--- config.mk ---
export PLATFORM = asap7
export DESIGN_NAME = dot_arbiter_flat
export DESIGN_NICKNAME = d
export VERILOG_FILES = /design/src/rtl/dot_arbiter_if.sv /design/src/rtl/dot_arbiter.sv /design/src/flat_wrapper.sv
export SDC_FILE = /design/constraint.sdc
export NUM_CORES = 1
export LEC_CHECK = 0
export ABC_CLOCK_PERIOD_IN_PS = 865
export CAP_MARGIN = 30
export CELL_PAD_IN_SITES_DETAIL_PLACEMENT = 0
export CELL_PAD_IN_SITES_GLOBAL_PLACEMENT = 1
export CORE_AREA = 1 1 35.2 35.4
export CORNER = BC
export CTS_CLUSTER_DIAMETER = 10
export DETAILED_ROUTE_END_ITERATION = 7
export DIE_AREA = 0 0 36.2 36.4
export DONT_BUFFER_PORTS = 1
export PLACE_DENSITY = 0.6
export SLEW_MARGIN = 20
export SYNTH_ARGS = -nofsm -noshare
export SYNTH_HDL_FRONTEND = slang
export SYNTH_SLANG_ARGS = --single-unit
export TNS_END_PERCENT = 1
--- constraint.sdc ---
# times in ps, capacitances in fF
create_clock -name clock -period 865 [get_ports clock]
set_input_delay 0 -clock clock [delete_from_list [all_inputs] [get_ports clock]]
set_output_delay 0 -clock clock [all_outputs]
set_load 0.5 [all_outputs]
--- src/rtl/dot_arbiter_if.sv ---
// Bundle between the dot arbiter and its neighbours: requester operand FIFOs,
// the shared dot unit's input/output FIFOs, requester result FIFOs and status.
interface dot_arbiter_if #(
  parameter int N_REQ  = 4,
  parameter int D_BITS = 32
);
  logic [N_REQ-1:0]                   req_empty;
  logic [N_REQ-1:0]                   req_rd_en;
  logic [N_REQ-1:0][2:0][D_BITS-1:0]  req_x;
  logic [N_REQ-1:0][2:0][D_BITS-1:0]  req_y;
  logic [2:0][D_BITS-1:0]             dot_x;
  logic [2:0][D_BITS-1:0]             dot_y;
  logic                               dot_in_empty;
  logic                               dot_in_rd_en;
  logic [D_BITS-1:0]                  dot_out;
  logic                               dot_out_empty;
  logic                               dot_out_rd_en;
  logic [D_BITS-1:0]                  res_dout;
  logic [N_REQ-1:0]                   res_full;
  logic [N_REQ-1:0]                   res_wr_en;
  logic                               busy;
  logic                               err_orphan;

  modport slave (
    input  req_empty, req_x, req_y, dot_in_rd_en, dot_out, dot_out_empty, res_full,
    output req_rd_en, dot_x, dot_y, dot_in_empty, dot_out_rd_en, res_dout, res_wr_en,
           busy, err_orphan
  );

  modport master (
    output req_empty, req_x, req_y, dot_in_rd_en, dot_out, dot_out_empty, res_full,
    input  req_rd_en, dot_x, dot_y, dot_in_empty, dot_out_rd_en, res_dout, res_wr_en,
           busy, err_orphan
  );
endinterface

--- src/rtl/dot_arbiter.sv ---
// Round-robin sharing of one dot unit; issue 1 cycle after req_empty falls, one op per 2 cycles.
// Results return in issue order via a requester-id tag FIFO; a full result FIFO stalls only returns.
module dot_arbiter #(
  parameter int N_REQ     = 4,
  parameter int D_BITS    = 32,
  parameter int TAG_DEPTH = 16
) (
  input  logic         clock,
  input  logic         reset,
  dot_arbiter_if.slave io_bus
);
  localparam int TAG_W = (N_REQ > 1) ? $clog2(N_REQ) : 1;
  localparam int PTR_W = (TAG_DEPTH > 1) ? $clog2(TAG_DEPTH) : 1;
  localparam int CNT_W = PTR_W + 1;

  typedef enum logic {S_ARB, S_HOLD} issue_state_t;
  typedef enum logic {S_RIDLE, S_RWRITE} ret_state_t;

  issue_state_t           r_issue_state, w_issue_next;
  ret_state_t             r_ret_state, w_ret_next;
  logic [TAG_W-1:0]       r_rr_ptr;
  logic [2:0][D_BITS-1:0] r_dot_x, r_dot_y;
  logic [TAG_W-1:0]       r_tag_mem [TAG_DEPTH];
  logic [PTR_W-1:0]       r_tag_wr_ptr, r_tag_rd_ptr;
  logic [CNT_W-1:0]       r_tag_cnt;
  logic [D_BITS-1:0]      r_res_dout;
  logic [TAG_W-1:0]       r_res_tag;
  logic                   r_err_orphan;

  logic                   w_grant_vld;
  logic [TAG_W-1:0]       w_grant_idx, w_cand;
  logic                   w_tag_full, w_tag_empty;
  logic                   w_issue, w_pop, w_orphan;
  logic                   w_dot_in_empty;
  logic [N_REQ-1:0]       w_req_rd_en, w_res_wr_en;

  function automatic logic [TAG_W-1:0] wrap_add(input logic [TAG_W-1:0] base, input int off);
    int sum;
    sum = int'(base) + off;
    if (sum >= N_REQ) sum = sum - N_REQ;
    return sum[TAG_W-1:0];
  endfunction

  // Scan downward so the candidate closest to the rr pointer wins.
  always_comb begin
    w_grant_vld = 1'b0;
    w_grant_idx = '0;
    w_cand      = '0;
    for (int k = N_REQ - 1; k >= 0; k--) begin
      w_cand = wrap_add(r_rr_ptr, k);
      if (!io_bus.req_empty[w_cand]) begin
        w_grant_vld = 1'b1;
        w_grant_idx = w_cand;
      end
    end
  end

  assign w_tag_full  = (r_tag_cnt == CNT_W'(TAG_DEPTH));
  assign w_tag_empty = (r_tag_cnt == '0);

  // Pulses are masked while reset is held so no FIFO pops during reset.
  always_comb begin
    w_issue_next   = r_issue_state;
    w_issue        = 1'b0;
    w_req_rd_en    = '0;
    w_dot_in_empty = 1'b1;
    case (r_issue_state)
      S_ARB: begin
        if (!reset && w_grant_vld && !w_tag_full) begin
          w_issue                  = 1'b1;
          w_req_rd_en[w_grant_idx] = 1'b1;
          w_issue_next             = S_HOLD;
        end
      end
      S_HOLD: begin
        w_dot_in_empty = 1'b0;
        if (io_bus.dot_in_rd_en) w_issue_next = S_ARB;
      end
      default: ;
    endcase
  end

  always_ff @(posedge clock or posedge reset) begin
    if (reset) begin
      r_issue_state <= S_ARB;
      r_rr_ptr      <= '0;
      r_dot_x       <= '0;
      r_dot_y       <= '0;
    end else begin
      r_issue_state <= w_issue_next;
      if (w_issue) begin
        r_rr_ptr <= wrap_add(w_grant_idx, 1);
        r_dot_x  <= io_bus.req_x[w_grant_idx];
        r_dot_y  <= io_bus.req_y[w_grant_idx];
      end
    end
  end

  always_ff @(posedge clock) begin
    if (w_issue) r_tag_mem[r_tag_wr_ptr] <= w_grant_idx;
  end

  always_ff @(posedge clock or posedge reset) begin
    if (reset) begin
      r_tag_wr_ptr <= '0;
      r_tag_rd_ptr <= '0;
      r_tag_cnt    <= '0;
    end else begin
      if (w_issue) r_tag_wr_ptr <= r_tag_wr_ptr + PTR_W'(1);
      if (w_pop)   r_tag_rd_ptr <= r_tag_rd_ptr + PTR_W'(1);
      if (w_issue && !w_pop)      r_tag_cnt <= r_tag_cnt + CNT_W'(1);
      else if (!w_issue && w_pop) r_tag_cnt <= r_tag_cnt - CNT_W'(1);
    end
  end

  always_comb begin
    w_ret_next  = r_ret_state;
    w_pop       = 1'b0;
    w_orphan    = 1'b0;
    w_res_wr_en = '0;
    case (r_ret_state)
      S_RIDLE: begin
        if (!reset && !io_bus.dot_out_empty) begin
          if (!w_tag_empty) begin
            w_pop      = 1'b1;
            w_ret_next = S_RWRITE;
          end else begin
            w_orphan = 1'b1;
          end
        end
      end
      S_RWRITE: begin
        if (!io_bus.res_full[r_res_tag]) begin
          w_res_wr_en[r_res_tag] = 1'b1;
          w_ret_next             = S_RIDLE;
        end
      end
      default: ;
    endcase
  end

  always_ff @(posedge clock or posedge reset) begin
    if (reset) begin
      r_ret_state  <= S_RIDLE;
      r_res_dout   <= '0;
      r_res_tag    <= '0;
      r_err_orphan <= 1'b0;
    end else begin
      r_ret_state <= w_ret_next;
      if (w_pop) begin
        r_res_dout <= io_bus.dot_out;
        r_res_tag  <= r_tag_mem[r_tag_rd_ptr];
      end
      if (w_orphan) r_err_orphan <= 1'b1;
    end
  end

  assign io_bus.req_rd_en     = w_req_rd_en;
  assign io_bus.dot_x         = r_dot_x;
  assign io_bus.dot_y         = r_dot_y;
  assign io_bus.dot_in_empty  = w_dot_in_empty;
  assign io_bus.dot_out_rd_en = w_pop;
  assign io_bus.res_dout      = r_res_dout;
  assign io_bus.res_wr_en     = w_res_wr_en;
  assign io_bus.busy          = !w_tag_empty || (r_issue_state != S_ARB);
  assign io_bus.err_orphan    = r_err_orphan;
endmodule

--- src/flat_wrapper.sv ---
// flat-port wrapper written by rule: the top's interface ports become plain ports
module dot_arbiter_flat 
#(
  parameter int N_REQ     = 4,
  parameter int D_BITS    = 32,
  parameter int TAG_DEPTH = 16
)
  (clock, reset, io_bus_req_empty, io_bus_req_x, io_bus_req_y, io_bus_dot_in_rd_en, io_bus_dot_out, io_bus_dot_out_empty, io_bus_res_full, io_bus_req_rd_en, io_bus_dot_x, io_bus_dot_y, io_bus_dot_in_empty, io_bus_dot_out_rd_en, io_bus_res_dout, io_bus_res_wr_en, io_bus_busy, io_bus_err_orphan);
  dot_arbiter_if #(.N_REQ(N_REQ), .D_BITS(D_BITS)) io_bus_i ();
  input  logic clock;
  input  logic reset;
  input wire logic [$bits(io_bus_i.req_empty)-1:0] io_bus_req_empty;
  input wire logic [$bits(io_bus_i.req_x)-1:0] io_bus_req_x;
  input wire logic [$bits(io_bus_i.req_y)-1:0] io_bus_req_y;
  input wire logic [$bits(io_bus_i.dot_in_rd_en)-1:0] io_bus_dot_in_rd_en;
  input wire logic [$bits(io_bus_i.dot_out)-1:0] io_bus_dot_out;
  input wire logic [$bits(io_bus_i.dot_out_empty)-1:0] io_bus_dot_out_empty;
  input wire logic [$bits(io_bus_i.res_full)-1:0] io_bus_res_full;
  output wire logic [$bits(io_bus_i.req_rd_en)-1:0] io_bus_req_rd_en;
  output wire logic [$bits(io_bus_i.dot_x)-1:0] io_bus_dot_x;
  output wire logic [$bits(io_bus_i.dot_y)-1:0] io_bus_dot_y;
  output wire logic [$bits(io_bus_i.dot_in_empty)-1:0] io_bus_dot_in_empty;
  output wire logic [$bits(io_bus_i.dot_out_rd_en)-1:0] io_bus_dot_out_rd_en;
  output wire logic [$bits(io_bus_i.res_dout)-1:0] io_bus_res_dout;
  output wire logic [$bits(io_bus_i.res_wr_en)-1:0] io_bus_res_wr_en;
  output wire logic [$bits(io_bus_i.busy)-1:0] io_bus_busy;
  output wire logic [$bits(io_bus_i.err_orphan)-1:0] io_bus_err_orphan;
  assign io_bus_i.req_empty = io_bus_req_empty;
  assign io_bus_i.req_x = io_bus_req_x;
  assign io_bus_i.req_y = io_bus_req_y;
  assign io_bus_i.dot_in_rd_en = io_bus_dot_in_rd_en;
  assign io_bus_i.dot_out = io_bus_dot_out;
  assign io_bus_i.dot_out_empty = io_bus_dot_out_empty;
  assign io_bus_i.res_full = io_bus_res_full;
  assign io_bus_req_rd_en = io_bus_i.req_rd_en;
  assign io_bus_dot_x = io_bus_i.dot_x;
  assign io_bus_dot_y = io_bus_i.dot_y;
  assign io_bus_dot_in_empty = io_bus_i.dot_in_empty;
  assign io_bus_dot_out_rd_en = io_bus_i.dot_out_rd_en;
  assign io_bus_res_dout = io_bus_i.res_dout;
  assign io_bus_res_wr_en = io_bus_i.res_wr_en;
  assign io_bus_busy = io_bus_i.busy;
  assign io_bus_err_orphan = io_bus_i.err_orphan;
  dot_arbiter #(.N_REQ(N_REQ), .D_BITS(D_BITS), .TAG_DEPTH(TAG_DEPTH)) u_core (.clock(clock), .reset(reset), .io_bus(io_bus_i));
endmodule
==> Word-level counts from Yosys, hierarchy flattened <==
Memory sizes are Yosys's and may differ from the RTL's. A register that Yosys moved wholly into a read port is not among the register bits.
Cells that the tools add are included.
{ "totals": {"regBits": 242, "latch_bits": 0, "ramBits": 32, "rom_bits": 0, "input_bits": 812, "output_inout_bits": 236, "word_cells": 112, "n_memories": 1} }
{ "classes": {"addsub": 13, "mul": 0, "div_mod_pow": 0, "magnitude_cmp": 13, "eq_ne": 1, "shift": 0, "n_mux": 52, "bitwise": 2, "reduce_logical": 16} }
{ "memory_table": {"columns": ["memory", "words", "width", "read_ports", "rd_clocked_by_memory_dff", "write_ports", "line", "text"], "rows": [
  ["u_core.r_tag_mem", 16, 2, 1, 1, 1, "dot_arbiter.sv:23", "logic [TAG_W-1:0] r_tag_mem [TAG_DEPTH];"]
]} }
{ "ops": {"columns": ["cell", "n"], "rows": [
  ["binary-select mux 96 bit (select 2 bit)", 2],
  ["2-to-1 mux 96 bit", 2],
  ["2-to-1 mux 1 bit", 24],
  ["< comparator 2 x 3 -> 1 bit, second input constant", 6],
  ["2-to-1 mux 2 bit", 9],
  ["2-to-1 mux 4 bit", 4],
  [">= comparator 3 bit, second input constant", 4],
  ["binary-select mux 1 bit (select 2 bit)", 5],
  ["2-to-1 mux 5 bit", 2],
  ["subtractor 2 x 1 -> 2 bit, second input constant", 5],
  ["adder 4 x 1 -> 4 bit, second input constant", 2],
  ["logical AND 1 bit", 7],
  ["adder 2 x 1 -> 3 bit, second input constant", 2],
  ["adder 2 x 2 -> 3 bit, second input constant", 2],
  ["zero test 1 bit", 6],
  ["adder 5 x 1 -> 5 bit, second input constant", 1],
  ["== test 5 bit, second input constant", 1],
  ["zero test 5 bit", 1],
  ["subtractor 5 x 1 -> 5 bit, second input constant", 1],
  ["demux 1 bit (select 2 bit)", 2],
  [">= comparator 2 x 1 -> 1 bit, second input constant", 2],
  ["one-hot mux 1 bit (2 select lines)", 2],
  [">= comparator 2 x 3 -> 1 bit, second input constant", 1],
  ["inverter 1 bit", 2],
  ["2 further kinds", 2]
]} }

==> Depth between registers and ports, before layout <==
Gate-level depths: netlist of run 1.
{ "logic_depth": {"depth_word": 17, "depth_mapped": 9, "ltp_nobuf": 8} }

==> Worst setup path after synthesis of run 1 <==
Ideal clock, no wire load.
{ "synth_timing": {"kind": "register to register", "start": "register u_core.r_tag_cnt[1]", "end": "register u_core.r_tag_cnt[4]", "setup_ps": 14.7, "arrival_ps": 259.1, "required_time_ps": 850.3, "slack_ps": 591.2, "path_stages_with_launch": 10, "n_path_buf": 1, "cell_sequence": "DFFASRHQNx1 -> AND5x1 -> OR3x1 -> BUFx2 -> AND3x1 -> FAx1 -> INVx1 -> OA211x2 -> AO32x1 -> XNOR2x2"} }
{ "synth_between": {"elab_chain_len": 8, "word_cells_on_any_way": 18} }
{ "synth_rtl": {"columns": ["element", "line", "text"], "rows": [
  ["start, declared", "dot_arbiter.sv:25", "logic [CNT_W-1:0] r_tag_cnt;"],
  ["start signal, assigned", "dot_arbiter.sv:111", "if (w_issue && !w_pop) r_tag_cnt <= r_tag_cnt + CNT_W'(1);"],
  ["start signal, assigned", "dot_arbiter.sv:112", "else if (!w_issue && w_pop) r_tag_cnt <= r_tag_cnt - CNT_W'(1);"],
  ["== test 5 bit", "dot_arbiter.sv:58", "assign w_tag_full = (r_tag_cnt == CNT_W'(TAG_DEPTH));"],
  ["zero test 1 bit", "dot_arbiter.sv:69", "if (!reset && w_grant_vld && !w_tag_full) begin"],
  ["logical AND 1 bit", "dot_arbiter.sv:69", null],
  ["2-to-1 mux 1 bit", "dot_arbiter.sv:69", null],
  ["2-to-1 mux 1 bit", "dot_arbiter.sv:67", "case (r_issue_state)"],
  ["zero test 1 bit", "dot_arbiter.sv:112", null],
  ["logical AND 1 bit", "dot_arbiter.sv:112", null],
  ["nonzero test 2 bit (no line)", null, null]
]} }
Several ways; a longest one is shown, not always the timed one. The select of a mux whose other input is x is not followed.
A chain may end at the register's enable or synchronous reset.

==> Worst setup path in the final report of run 1 <==
{ "layout_timing": {"start": "register u_core.r_tag_cnt[0]", "end": "register u_core.r_dot_x, in the netlist u_core.io_bus.dot_x[77]"} }
{ "layout_between": {"elab_chain_len": 5} }
{ "layout_rtl": {"columns": ["element", "line", "text"], "rows": [
  ["== test 5 bit", "dot_arbiter.sv:58", null],
  ["zero test 1 bit", "dot_arbiter.sv:69", null],
  ["logical AND 1 bit", "dot_arbiter.sv:69", null],
  ["2-to-1 mux 1 bit", "dot_arbiter.sv:69", null],
  ["2-to-1 mux 1 bit", "dot_arbiter.sv:67", null],
  ["end signal, assigned", "dot_arbiter.sv:93", "r_dot_x <= io_bus.req_x[w_grant_idx];"],
  ["end, declared", "dot_arbiter.sv:22", "logic [2:0][D_BITS-1:0] r_dot_x, r_dot_y;"]
]} }
Every way passes these cells.

==> metrics.txt, run 1 <==
top-count cell post-synth AO21x1; Antenna Cells 0; fin crit share 0.593; die footprint roughly 1300 um^2; Yosys top cell area share 0.337; yosys warns 1; top post-synthesis cells by area DFFASRHQNx1, OA211x2, AO21x1; Synth Flop Type DFFASRHQNx1; core area ~1200 um^2; Slew headroom -0.128; Final nets between 3000 and 4000; min-delay worst type input pin to flip-flop; Hold Path Origin io_bus_req_y[171]; Hold Slack -43.5 ps; Layout fillers 5216; Iter 0 DRT Violations just over 800; Worst Tran Pin Value around 360 ps; die height 36.4 um; Post-Route WL 11.4 mm; number of vias per cell ~8.1; Final Max Slew Viols 48; die width roughly 36 um; worst r2r dst u_core.io_bus.dot_x[77]; Root Buffer BUFx8; Max stage delay on crit path 68 ps; Layout Skew slightly above 8 ps; Final Hold Viols about 160; failing checks negative hold slack, max-slew violations; num ports ~1000; final setup vio count 0; Port Buffers 0; post-route cell area ~370 um^2; peak supply drop approximately 2300 uV; Cell Pwr Density about 11000 nW/um^2; total track usage 0.0931; critical path buffer and inverter count 5; DR WL M3 5.06 mm; CTS sink cnt ~280; LEAKAGE roughly 0.19 uW; clk buf depth 3; Placer Congestion approximately 0.64; internal power about 2500 uW; instance count of the mapped netlist about 2000; Top cell by count, worst path BUFx2; cell family contributing the most delay on the critical path simple AND/OR/NAND/NOR gates; Hold Crit Depth 3; Post-DP HPWL slightly above 8 mm; wire length per cell 3.27 um; Startpoint Class flip-flop; M2 Routed Length 3.37 mm; Combinational Power Share 0.624; Skew-Pair Late Insertion Delay 75 ps; Yosys top cell by area DFFASRHQNx1; First-pass DRT Iterations 5; placed instance area between 200 and 300 um^2; Synth Area per Inst 0.135 um^2; TritonCTS clock tree done; share of power burned in registers 0.252; top cells by count, synth AO21x1, OA211x2, INVx1, DFFASRHQNx1, BUFx2; row cnt 127; Async SR Flop Fraction 0.884; Switching Fraction 0.352; share of layout cells above drive strength 1 0.588; Max Freq 1950 MHz; critical path class flip-flop to flip-flop; CP Data Required Time slightly above 900 ps; Crit path arrival time around 570 ps; effective utilization at floorplan 0.234; Clock Power Share 0.124; CTS buffer count 22; RR Startpoint u_core.r_tag_cnt[0]; R2R setup slack around 350 ps; cells along the critical path AND4x1 > NAND2x1 > AND2x4 > NAND2x2 > BUFx6f > BUFx16f > OA222x2 > BUFx2 > BUFx2 > BUFx2; Yosys cell types 35; post-route ant nets 0; largest fanout on the critical path 81; via count 28300; vias in the first global route 22400; Reg2Reg Depth 10; first-pass GRT wire length between 10 and 15 mm; setup TNS 0 ps; largest net degree at the start of global routing approximately 170; Critical Path Sink Type flip-flop; status complete, but fails checks; Setup Buffers After CTS 0; Slowest-stage cell, CP NAND2x2; Detail Route M4 WL roughly 1.9 mm; P&R area growth vs syn 34.6%; H-tree depth 1; register bit total from synthesis around 280; Cell Area, Synth roughly 270 um^2; Switch Pwr between 1000 and 1500 uW; RSZ-0062 raised after global routing no; Final min period 513 ps; number of remaining DRC errors 0; total grt overflow 0; Clk pin slew, worst setup/hold paths around 14 ps; Max-cap violations 0; sequential fraction of the synthesis area 0.371; Hold Path End u_core.io_bus.dot_y[75]
## state kept, by name, summed over array words and instances (netlist names)
name                      flops
u_core.r_issue_state          1
u_core.r_tag_rd_ptr           4
u_core.io_bus.dot_y          96
u_core.r_tag_wr_ptr           4
u_core.io_bus.res_dout       32
u_core.io_bus.dot_x          96
u_core.io_bus.err_orphan      1
u_core.r_tag_mem             32
u_core.r_ret_state            1
u_core.r_rr_ptr               2
u_core.r_tag_cnt              5
u_core.r_res_tag              2
## worst max path at each step
stage	startpoint	end	depth (start not counted)
2_1_floorplan	reset	u_core.io_bus.dot_x[0]	1
3_3_place_gp	u_core.r_tag_cnt[0]	u_core.io_bus.dot_x[67]	6
3_5_place_dp	u_core.r_tag_cnt[0]	u_core.io_bus.dot_x[80]	7
4_1_cts	u_core.r_tag_cnt[0]	u_core.io_bus.dot_x[67]	8
5_1_grt	u_core.r_tag_cnt[0]	u_core.io_bus.dot_x[77]	10
6_report	u_core.r_tag_cnt[0]	u_core.io_bus.dot_x[77]	10
## power groups by stage
stage	Combinational [uW]	Sequential [uW]	Clock, uW
floorplan	1550	980	0
global placement	1680	999	0
detailed placement	1690	1000	0
CTS	1980	989	496
global route	2540	1000	511
finish	2450	989	486
## what timing repair did
action	CTS	global route
resized for setup	0	0
hold buffers	483	582
endpoints found under the hold margin	351	250
## layer usage
metal,vias to the layer above,part of all wire,global-route usage
M7,-,0,0
M6,8,0.0034,0.00352
M5,22,0.092,0.0486
M4,683,0.17,0.0585
M3,3083,0.44,0.174
M2,14700,0.29,0.178
M1,9729,-,-
## layout make-up
| type | count | area, um^2 | area share |
|---|---|---|---|
| timing repair buffer | 1108 | 85.1 | 0.231 |
| tap | 318 | 9.27 | 0.0251 |
| multi-input combinational | 1238 | 140 | 0.379 |
| clock inverter | 13 | 3.03 | 0.00822 |
| clock buffer | 27 | 7.55 | 0.0205 |
| tie | 244 | 10.7 | 0.0289 |
| sequential | 276 | 102 | 0.276 |
| inverter | 264 | 11.6 | 0.0314 |
## metrics by stage
stage / setup slack [ps] / hold slack (ps) / total power [uW] / utilization / std cells
final: 352 / -43.5 / 3930 / 0.315 / 3488
after global routing: 361 / -49.3 / 4050 / 0.315 / 3488
after CTS: 445 / -65.5 / 3460 / 0.276 / 2896
after detailed placement: 459 / -3.89 / 2690 / 0.237 / 2373
after global placement: 420 / -3.94 / 2680 / 0.236 / 2367
after floorplan: 401 / -4.34 / 2530 / - / 2279
## cells by family after synthesis
logic type,Yosys count,share of synthesized area
adder cells (fa/ha/maj),1,0.000745
other,1,0.000160
AO/OA/AOI/OAI,1074,0.452
AND/OR/NAND/NOR,151,0.0511
buffers and inverters,521,0.118
XOR/XNOR,12,0.00702
flip-flops,276,0.371
## worst min-delay path: cells and delay by family
kind,cells,cell delay (ps)
compound gates,2,35
buf+inv,1,13
## layout by cell type, fill, tap and decap left out, types with 9 or more instances in the layout
cell and count:
TIEHIx1 244, DFFHQNx1 32, INVx1 263, OA21x2 56, NAND2x1 39, AND2x2 9, BUFx3 18, OR4x1 15
BUFx2 1067, BUFx6f 11, NOR2x1 18, OA222x2 192, XNOR2x2 10, OA211x2 400, OR2x2 37, BUFx16f 32
DFFASRHQNx1 244, OR3x1 11, AO21x1 410
(Power assumes the default switching activity.)
==> inputs of run 2 (changes only) <==
- ABC_CLOCK_PERIOD_IN_PS: 865 -> 424
- PLACE_DENSITY: 0.6 -> 0.61
- clock period: 865 -> 424 ps (I/O delays scaled with it)
==> run 2 against run 1 <==
  * The flow finishes with violations (negative hold slack, negative setup slack)
  * Count of clock-buffer cells in the layout shrank 1
  * Setup slack worse by 370 ps
  * Register-to-register slack lost 370 ps
  * Die area is the same
  * Combinational power is 100% higher
  * Via count increased by 2.2%
  * Non-clock buffer count rose by 26
  * Clock power up 110%
  * Maximum frequency increased by 17%
  * Largest cell class unchanged
==> metrics.txt, run 2 (synthesis gave the netlist of run 1 again) <==
Top cell by count, worst path BUFx2; Antenna Cells 0 (unchanged); effective utilization at floorplan 0.234 (unchanged); Max stage delay on crit path 65 ps (-3 ps); clk buf depth 3 (unchanged); H-tree depth 1 (unchanged); failing checks negative hold slack, negative setup slack; total track usage 0.0945 (+0.00135); Slowest-stage cell, CP OA211x2; Startpoint Class flip-flop; Skew-Pair Late Insertion Delay 76 ps (+2 ps); Iter 0 DRT Violations 839 (+2.4%); min-delay worst type input pin to flip-flop; CTS sink cnt 276 (unchanged); number of remaining DRC errors 0 (unchanged); Port Buffers 0 (unchanged); crit path launch u_core.r_rr_ptr[1]; CTS buffer count 22 (unchanged); Placer Congestion 0.639 (-0.68%); Reg2Reg Depth 11 (+1); RR Startpoint u_core.r_rr_ptr[1]; peak supply drop 4900 uV (+110%); Hold Path Origin io_bus_req_y[178]; vias in the first global route 22800 (+1.4%); num ports 1048 (unchanged); critical path class flip-flop to flip-flop; most frequent cells in the layout BUFx2, AO21x1, OA211x2; Clk pin slew, worst setup/hold paths 14 ps (about the same); die width 36.2 um (unchanged); total power 8060 uW (+110%); GR Util M3 0.183 (+0.00847); First-pass DRT Iterations 4 (-1); Post-DP HPWL 8.36 mm (+0.83%); Hold Crit Depth 3 (unchanged); Post-Route WL 11.7 mm (+2.2%); RSZ-0062 raised after global routing no; Worst Tran Pin Value 284 ps (-77.2 ps); routing usage on M2 0.178 (about the same); most common cell after layout, fill and taps aside BUFx2; Slew headroom 0.113 (+0.241); wire length per cell 3.32 um (+1.4%); P&R area growth vs syn 35.1%; final setup vio count 2 (+2); Layout Skew 8.37 ps (+0.0822 ps); Cell Pwr Density 21800 nW/um^2 (+100%); Root Buffer BUFx8; cells along the critical path INVx1 > AO21x2 > BUFx6f > BUFx16f > OA211x2 > AO21x1 > BUFx2 > OA222x2 > BUFx2 > BUFx2 > BUFx2; total grt overflow 0 (unchanged); R2R setup slack -13 ps (-366 ps); Critical Path Sink Type flip-flop; share of layout cells above drive strength 1 0.591 (+0.00335); core area 1170 um^2 (unchanged); Hold Slack -48.2 ps (-4.74 ps); number of vias per cell 8.22 (+1.4%); Max Freq 2290 MHz (+17%); post-route ant nets 0 (unchanged); Crit path arrival time 507 ps (-62 ps); fin crit share 1.03 (+0.439); busiest metal layer after global routing M3; row cnt 127 (unchanged); setup ws final -13.3 ps (-366 ps); CP Data Required Time 494 ps (-428 ps); Final min period 437 ps (-75.3 ps); largest fanout on the critical path 103 (+27%); largest net degree at the start of global routing 149 (-11%); via count 28900 (+2.2%); Final nets 3993 (+0.66%); first-pass GRT wire length 15.2 mm (+1.4%); status complete, but fails checks; TritonCTS clock tree done; LEAKAGE 0.186 uW (+0.18%); GR Util M4 0.0595 (+0.00104); Max-cap violations 0 (unchanged); Final Max Slew Viols 0 (-100%); Final Hold Viols 157 (+0.64%); die height 36.4 um (unchanged); die footprint 1320 um^2 (unchanged); Setup Buffers After CTS 0 (unchanged)
[run 2: changes by cell type in the layout (fill, tap and decap cells not counted), sizes merged]
cell / previous run / this run
CKINVDC: 7 / 8
BUF: 1135 / 1160
[run 2: per-stage QoR]
stage	instances	TNS (ps)	area, um^2	util	setup WS (ps)
after global placement	2392	0	279	0.238	115
after CTS	2924	0	327	0.279	84.2
after global routing	3514	0	370	0.316	23.6
after detailed placement	2394	0	280	0.239	105
after floorplan	2279	0	285	-	150
final	3514	-23.3	370	0.316	-13.3
[run 2: timing repair]
action	CTS	global route
hold endpoints to repair	503	254
hold buffers	490	587
endpoints found under the setup margin	0	0
[run 2: power by group]
group	leakage, uW	switching [uW]	total, uW	internal [uW]
sequential	0.0345	225	2000	1780
combinational	0.142	2160	5010	2850
clock	0.00949	473	1040	567
total	0.186	2860	8060	5200
[run 2: per-layer routing]
metal	part of all wire	routed length, um
M7	0.00026	3
M6	0.0022	26
M5	0.083	974
M4	0.17	1980
M3	0.45	5300
M2	0.29	3380
[run 2: worst paths after layout]
check / end
worst max-delay path: u_core.io_bus.dot_x[94]
worst max register to register: u_core.io_bus.dot_x[94]
worst min-delay path: u_core.io_bus.dot_y[82]
worst min register to register: u_core.r_tag_mem[9][0]
max in group asynchronous: u_core.io_bus.dot_y[65]
min in group asynchronous: u_core.io_bus.dot_x[17]
[run 2: critical path, delay by kind of cell (launching register included)]
family | cells | cell delay, ps
AOI/OAI and AO/OA | 4 | 136
buffers and inverters | 7 | 120
DFF | 1 | 57
[run 2: area by class of cell]
class | count | area (um^2)
Sequential cell | 276 | 102
Fill cell | 5105 | 800
Tap cell | 318 | 9.27
Multi-Input combinational cell | 1238 | 140
Tie cell | 244 | 10.7
Clock buffer | 26 | 7.84
Clock inverter | 14 | 3.44
Timing Repair Buffer | 1134 | 85.6
Inverter | 264 | 11.6
==> inputs of run 3 (changes only) <==
- CTS_BUF_LIST: unset -> BUFx4_ASAP7_75t_R
- RECOVER_POWER: unset -> 100
==> run 3 against run 2 <==
  * The flow still finishes with violations (negative hold slack, negative setup slack)
  * Final cell count is 2.2% higher
  * Core utilization shrank 0.13 points
  * Non-clock buffer count is 23 higher
  * Global-route usage increased by 0.11 points
  * Flip-flop and latch count is the same
  * Final area decreased by 0.43%
  * Die area did not move
  * Clock power decreased by 20%
==> metrics.txt, run 3 (synthesis gave the netlist of run 1 again) <==
largest net degree at the start of global routing 149 (unchanged); wire length per cell 3.27 um (-1.5%); min-delay worst type input pin to flip-flop; most frequent cells in the layout BUFx2, AO21x1, OA211x2; LEAKAGE 0.182 uW (-1.7%); clk buf depth 3 (unchanged); Root Buffer BUFx4; Post-DP HPWL 8.36 mm (unchanged); first-pass GRT wire length 15.3 mm (+0.57%); via count 28900 (+0.23%); Final min period 436 ps (-1.39 ps); final setup vio count 9 (+7); number of vias per cell 8.06 (-1.9%); Clock Power Share 0.106 (-0.023); Final Hold Viols 215 (+37%); critical path class flip-flop to flip-flop; Switching Fraction 0.356 (+0.000562); peak supply drop 4580 uV (-6.7%); Crit path arrival time 510 ps (+3 ps); effective utilization at floorplan 0.234 (unchanged); Switch Pwr 2800 uW (-2.1%); most common cell after layout, fill and taps aside BUFx2; number of remaining DRC errors 0 (unchanged); post-route ant nets 0 (unchanged); H-tree depth 2 (+1); Clk pin slew, worst setup/hold paths 14 ps (about the same); Antenna Cells 0 (unchanged); Layout Skew 6.56 ps (-1.82 ps); cells along the critical path INVx1 > AO21x2 > BUFx6f > BUFx16f > OA211x2 > AO21x1 > BUFx2 > OA222x2 > BUFx2 > BUFx2 > BUFx2; die footprint 1320 um^2 (unchanged); Max Freq 2290 MHz (+0.32%); Post-Route WL 11.7 mm (+0.58%); Slowest-stage cell, CP OA211x2; total track usage 0.0956 (+0.00109); failing checks negative hold slack, negative setup slack; critical path buffer and inverter count 7 (unchanged); Final Non-Filler Cells 3590 (+2.2%); Startpoint Class flip-flop; Final Max Slew Viols 0 (unchanged); total grt overflow 0 (unchanged); post-route cell area 369 um^2 (-0.43%); fin crit share 1.03 (-0.00328); CTS sink cnt 276 (unchanged); die width 36.2 um (unchanged); Critical Path Sink Type flip-flop; Combinational Power Share 0.640 (+0.018); TritonCTS clock tree done; Final nets 4045 (+1.3%); Worst Tran Pin Value 272 ps (-12.1 ps); Placer Congestion 0.639 (unchanged); Iter 0 DRT Violations 824 (-1.8%); Layout fillers 5178 (+1.4%); CTS buffer count 51 (+130%); placed cells 2394 (unchanged); share of power burned in registers 0.255 (+0.006); setup ws final -11.9 ps (+1.39 ps); First-pass DRT Iterations 5 (+1); placed instance area 280 um^2 (unchanged); Max stage delay on crit path 64 ps (about the same); internal power 5070 uW (-2.3%); pre-CTS setup slack 105 ps (unchanged); Setup Buffers After CTS 0 (unchanged); Slew headroom 0.151 (+0.0378); fin util 0.315 (-0.00135); core area 1170 um^2 (unchanged); vias in the first global route 23100 (+1.3%); status complete, but fails checks; largest fanout on the critical path 103 (unchanged); die height 36.4 um (unchanged); P&R area growth vs syn 34.5%; share of layout cells above drive strength 1 0.599 (+0.00767); Hold Slack -58.3 ps (-10.1 ps); Top cell by count, worst path BUFx2; cell family contributing the most delay on the critical path compound AO/OA/AOI/OAI gates; CP Data Required Time 498 ps (+4 ps); Skew-Pair Late Insertion Delay 81 ps (+5 ps); row cnt 127 (unchanged); Cell Pwr Density 21400 nW/um^2 (-1.8%); Port Buffers 0 (unchanged); hold_buf cts 499 (+1.8%); num ports 1048 (unchanged); RSZ-0062 raised after global routing no; Max-cap violations 0 (unchanged)
-- run 3: area by class of cell --
type | count | area (um^2) | area share
Clock buffer | 72 | 7.35 | 0.0199
Clock inverter | 21 | 1.31 | 0.00356
Inverter | 264 | 11.6 | 0.0315
Multi-Input combinational cell | 1238 | 140 | 0.380
Sequential cell | 276 | 102 | 0.276
Tap cell | 318 | 9.27 | 0.0251
Tie cell | 244 | 10.7 | 0.0289
Timing Repair Buffer | 1157 | 86.6 | 0.235
-- run 3: final timing paths --
check / slack [ps] / endpoint / startpoint / cells past startpoint
worst max-delay path: -12 / u_core.io_bus.dot_x[50] / u_core.r_rr_ptr[1] / 11
worst min-delay path: -58 / u_core.io_bus.dot_x[27] / io_bus_req_x[123] / 2
worst max register to register: -12 / u_core.io_bus.dot_x[50] / u_core.r_rr_ptr[1] / 11
worst min register to register: 45 / u_core.r_tag_mem[5][1] / u_core.r_tag_mem[5][1] / 2
max in group asynchronous: 202 / u_core.io_bus.res_dout[15] / reset / 9
min in group asynchronous: 36 / u_core.io_bus.dot_x[13] / reset / 8
-- run 3: per-stage QoR --
stage	setup TNS, ps	total power, uW
after floorplan	0	5140
after global placement	0	5440
after detailed placement	0	5480
after CTS	0	6910
after global routing	0	8120
final	-68.8	7870
-- run 3: power groups by stage --
stage | logic (uW) | registers (uW) | clock network, uW
2_1_floorplan | 3160 | 1990 | 0
3_3_place_gp | 3400 | 2040 | 0
3_5_place_dp | 3440 | 2040 | 0
4_1_cts | 4050 | 2010 | 847
5_1_grt | 5210 | 2030 | 886
6_report | 5040 | 2010 | 831
-- run 3: routing by layer --
metal | GRT usage | wire length (um) | vias up
M7 | 0 | 8 | -
M6 | 0.00202 | 22 | 14
M5 | 0.0480 | 1040 | 22
M4 | 0.0629 | 2100 | 785
M3 | 0.182 | 5260 | 3340
M2 | 0.179 | 3310 | 14900
M1 | - | - | 9909
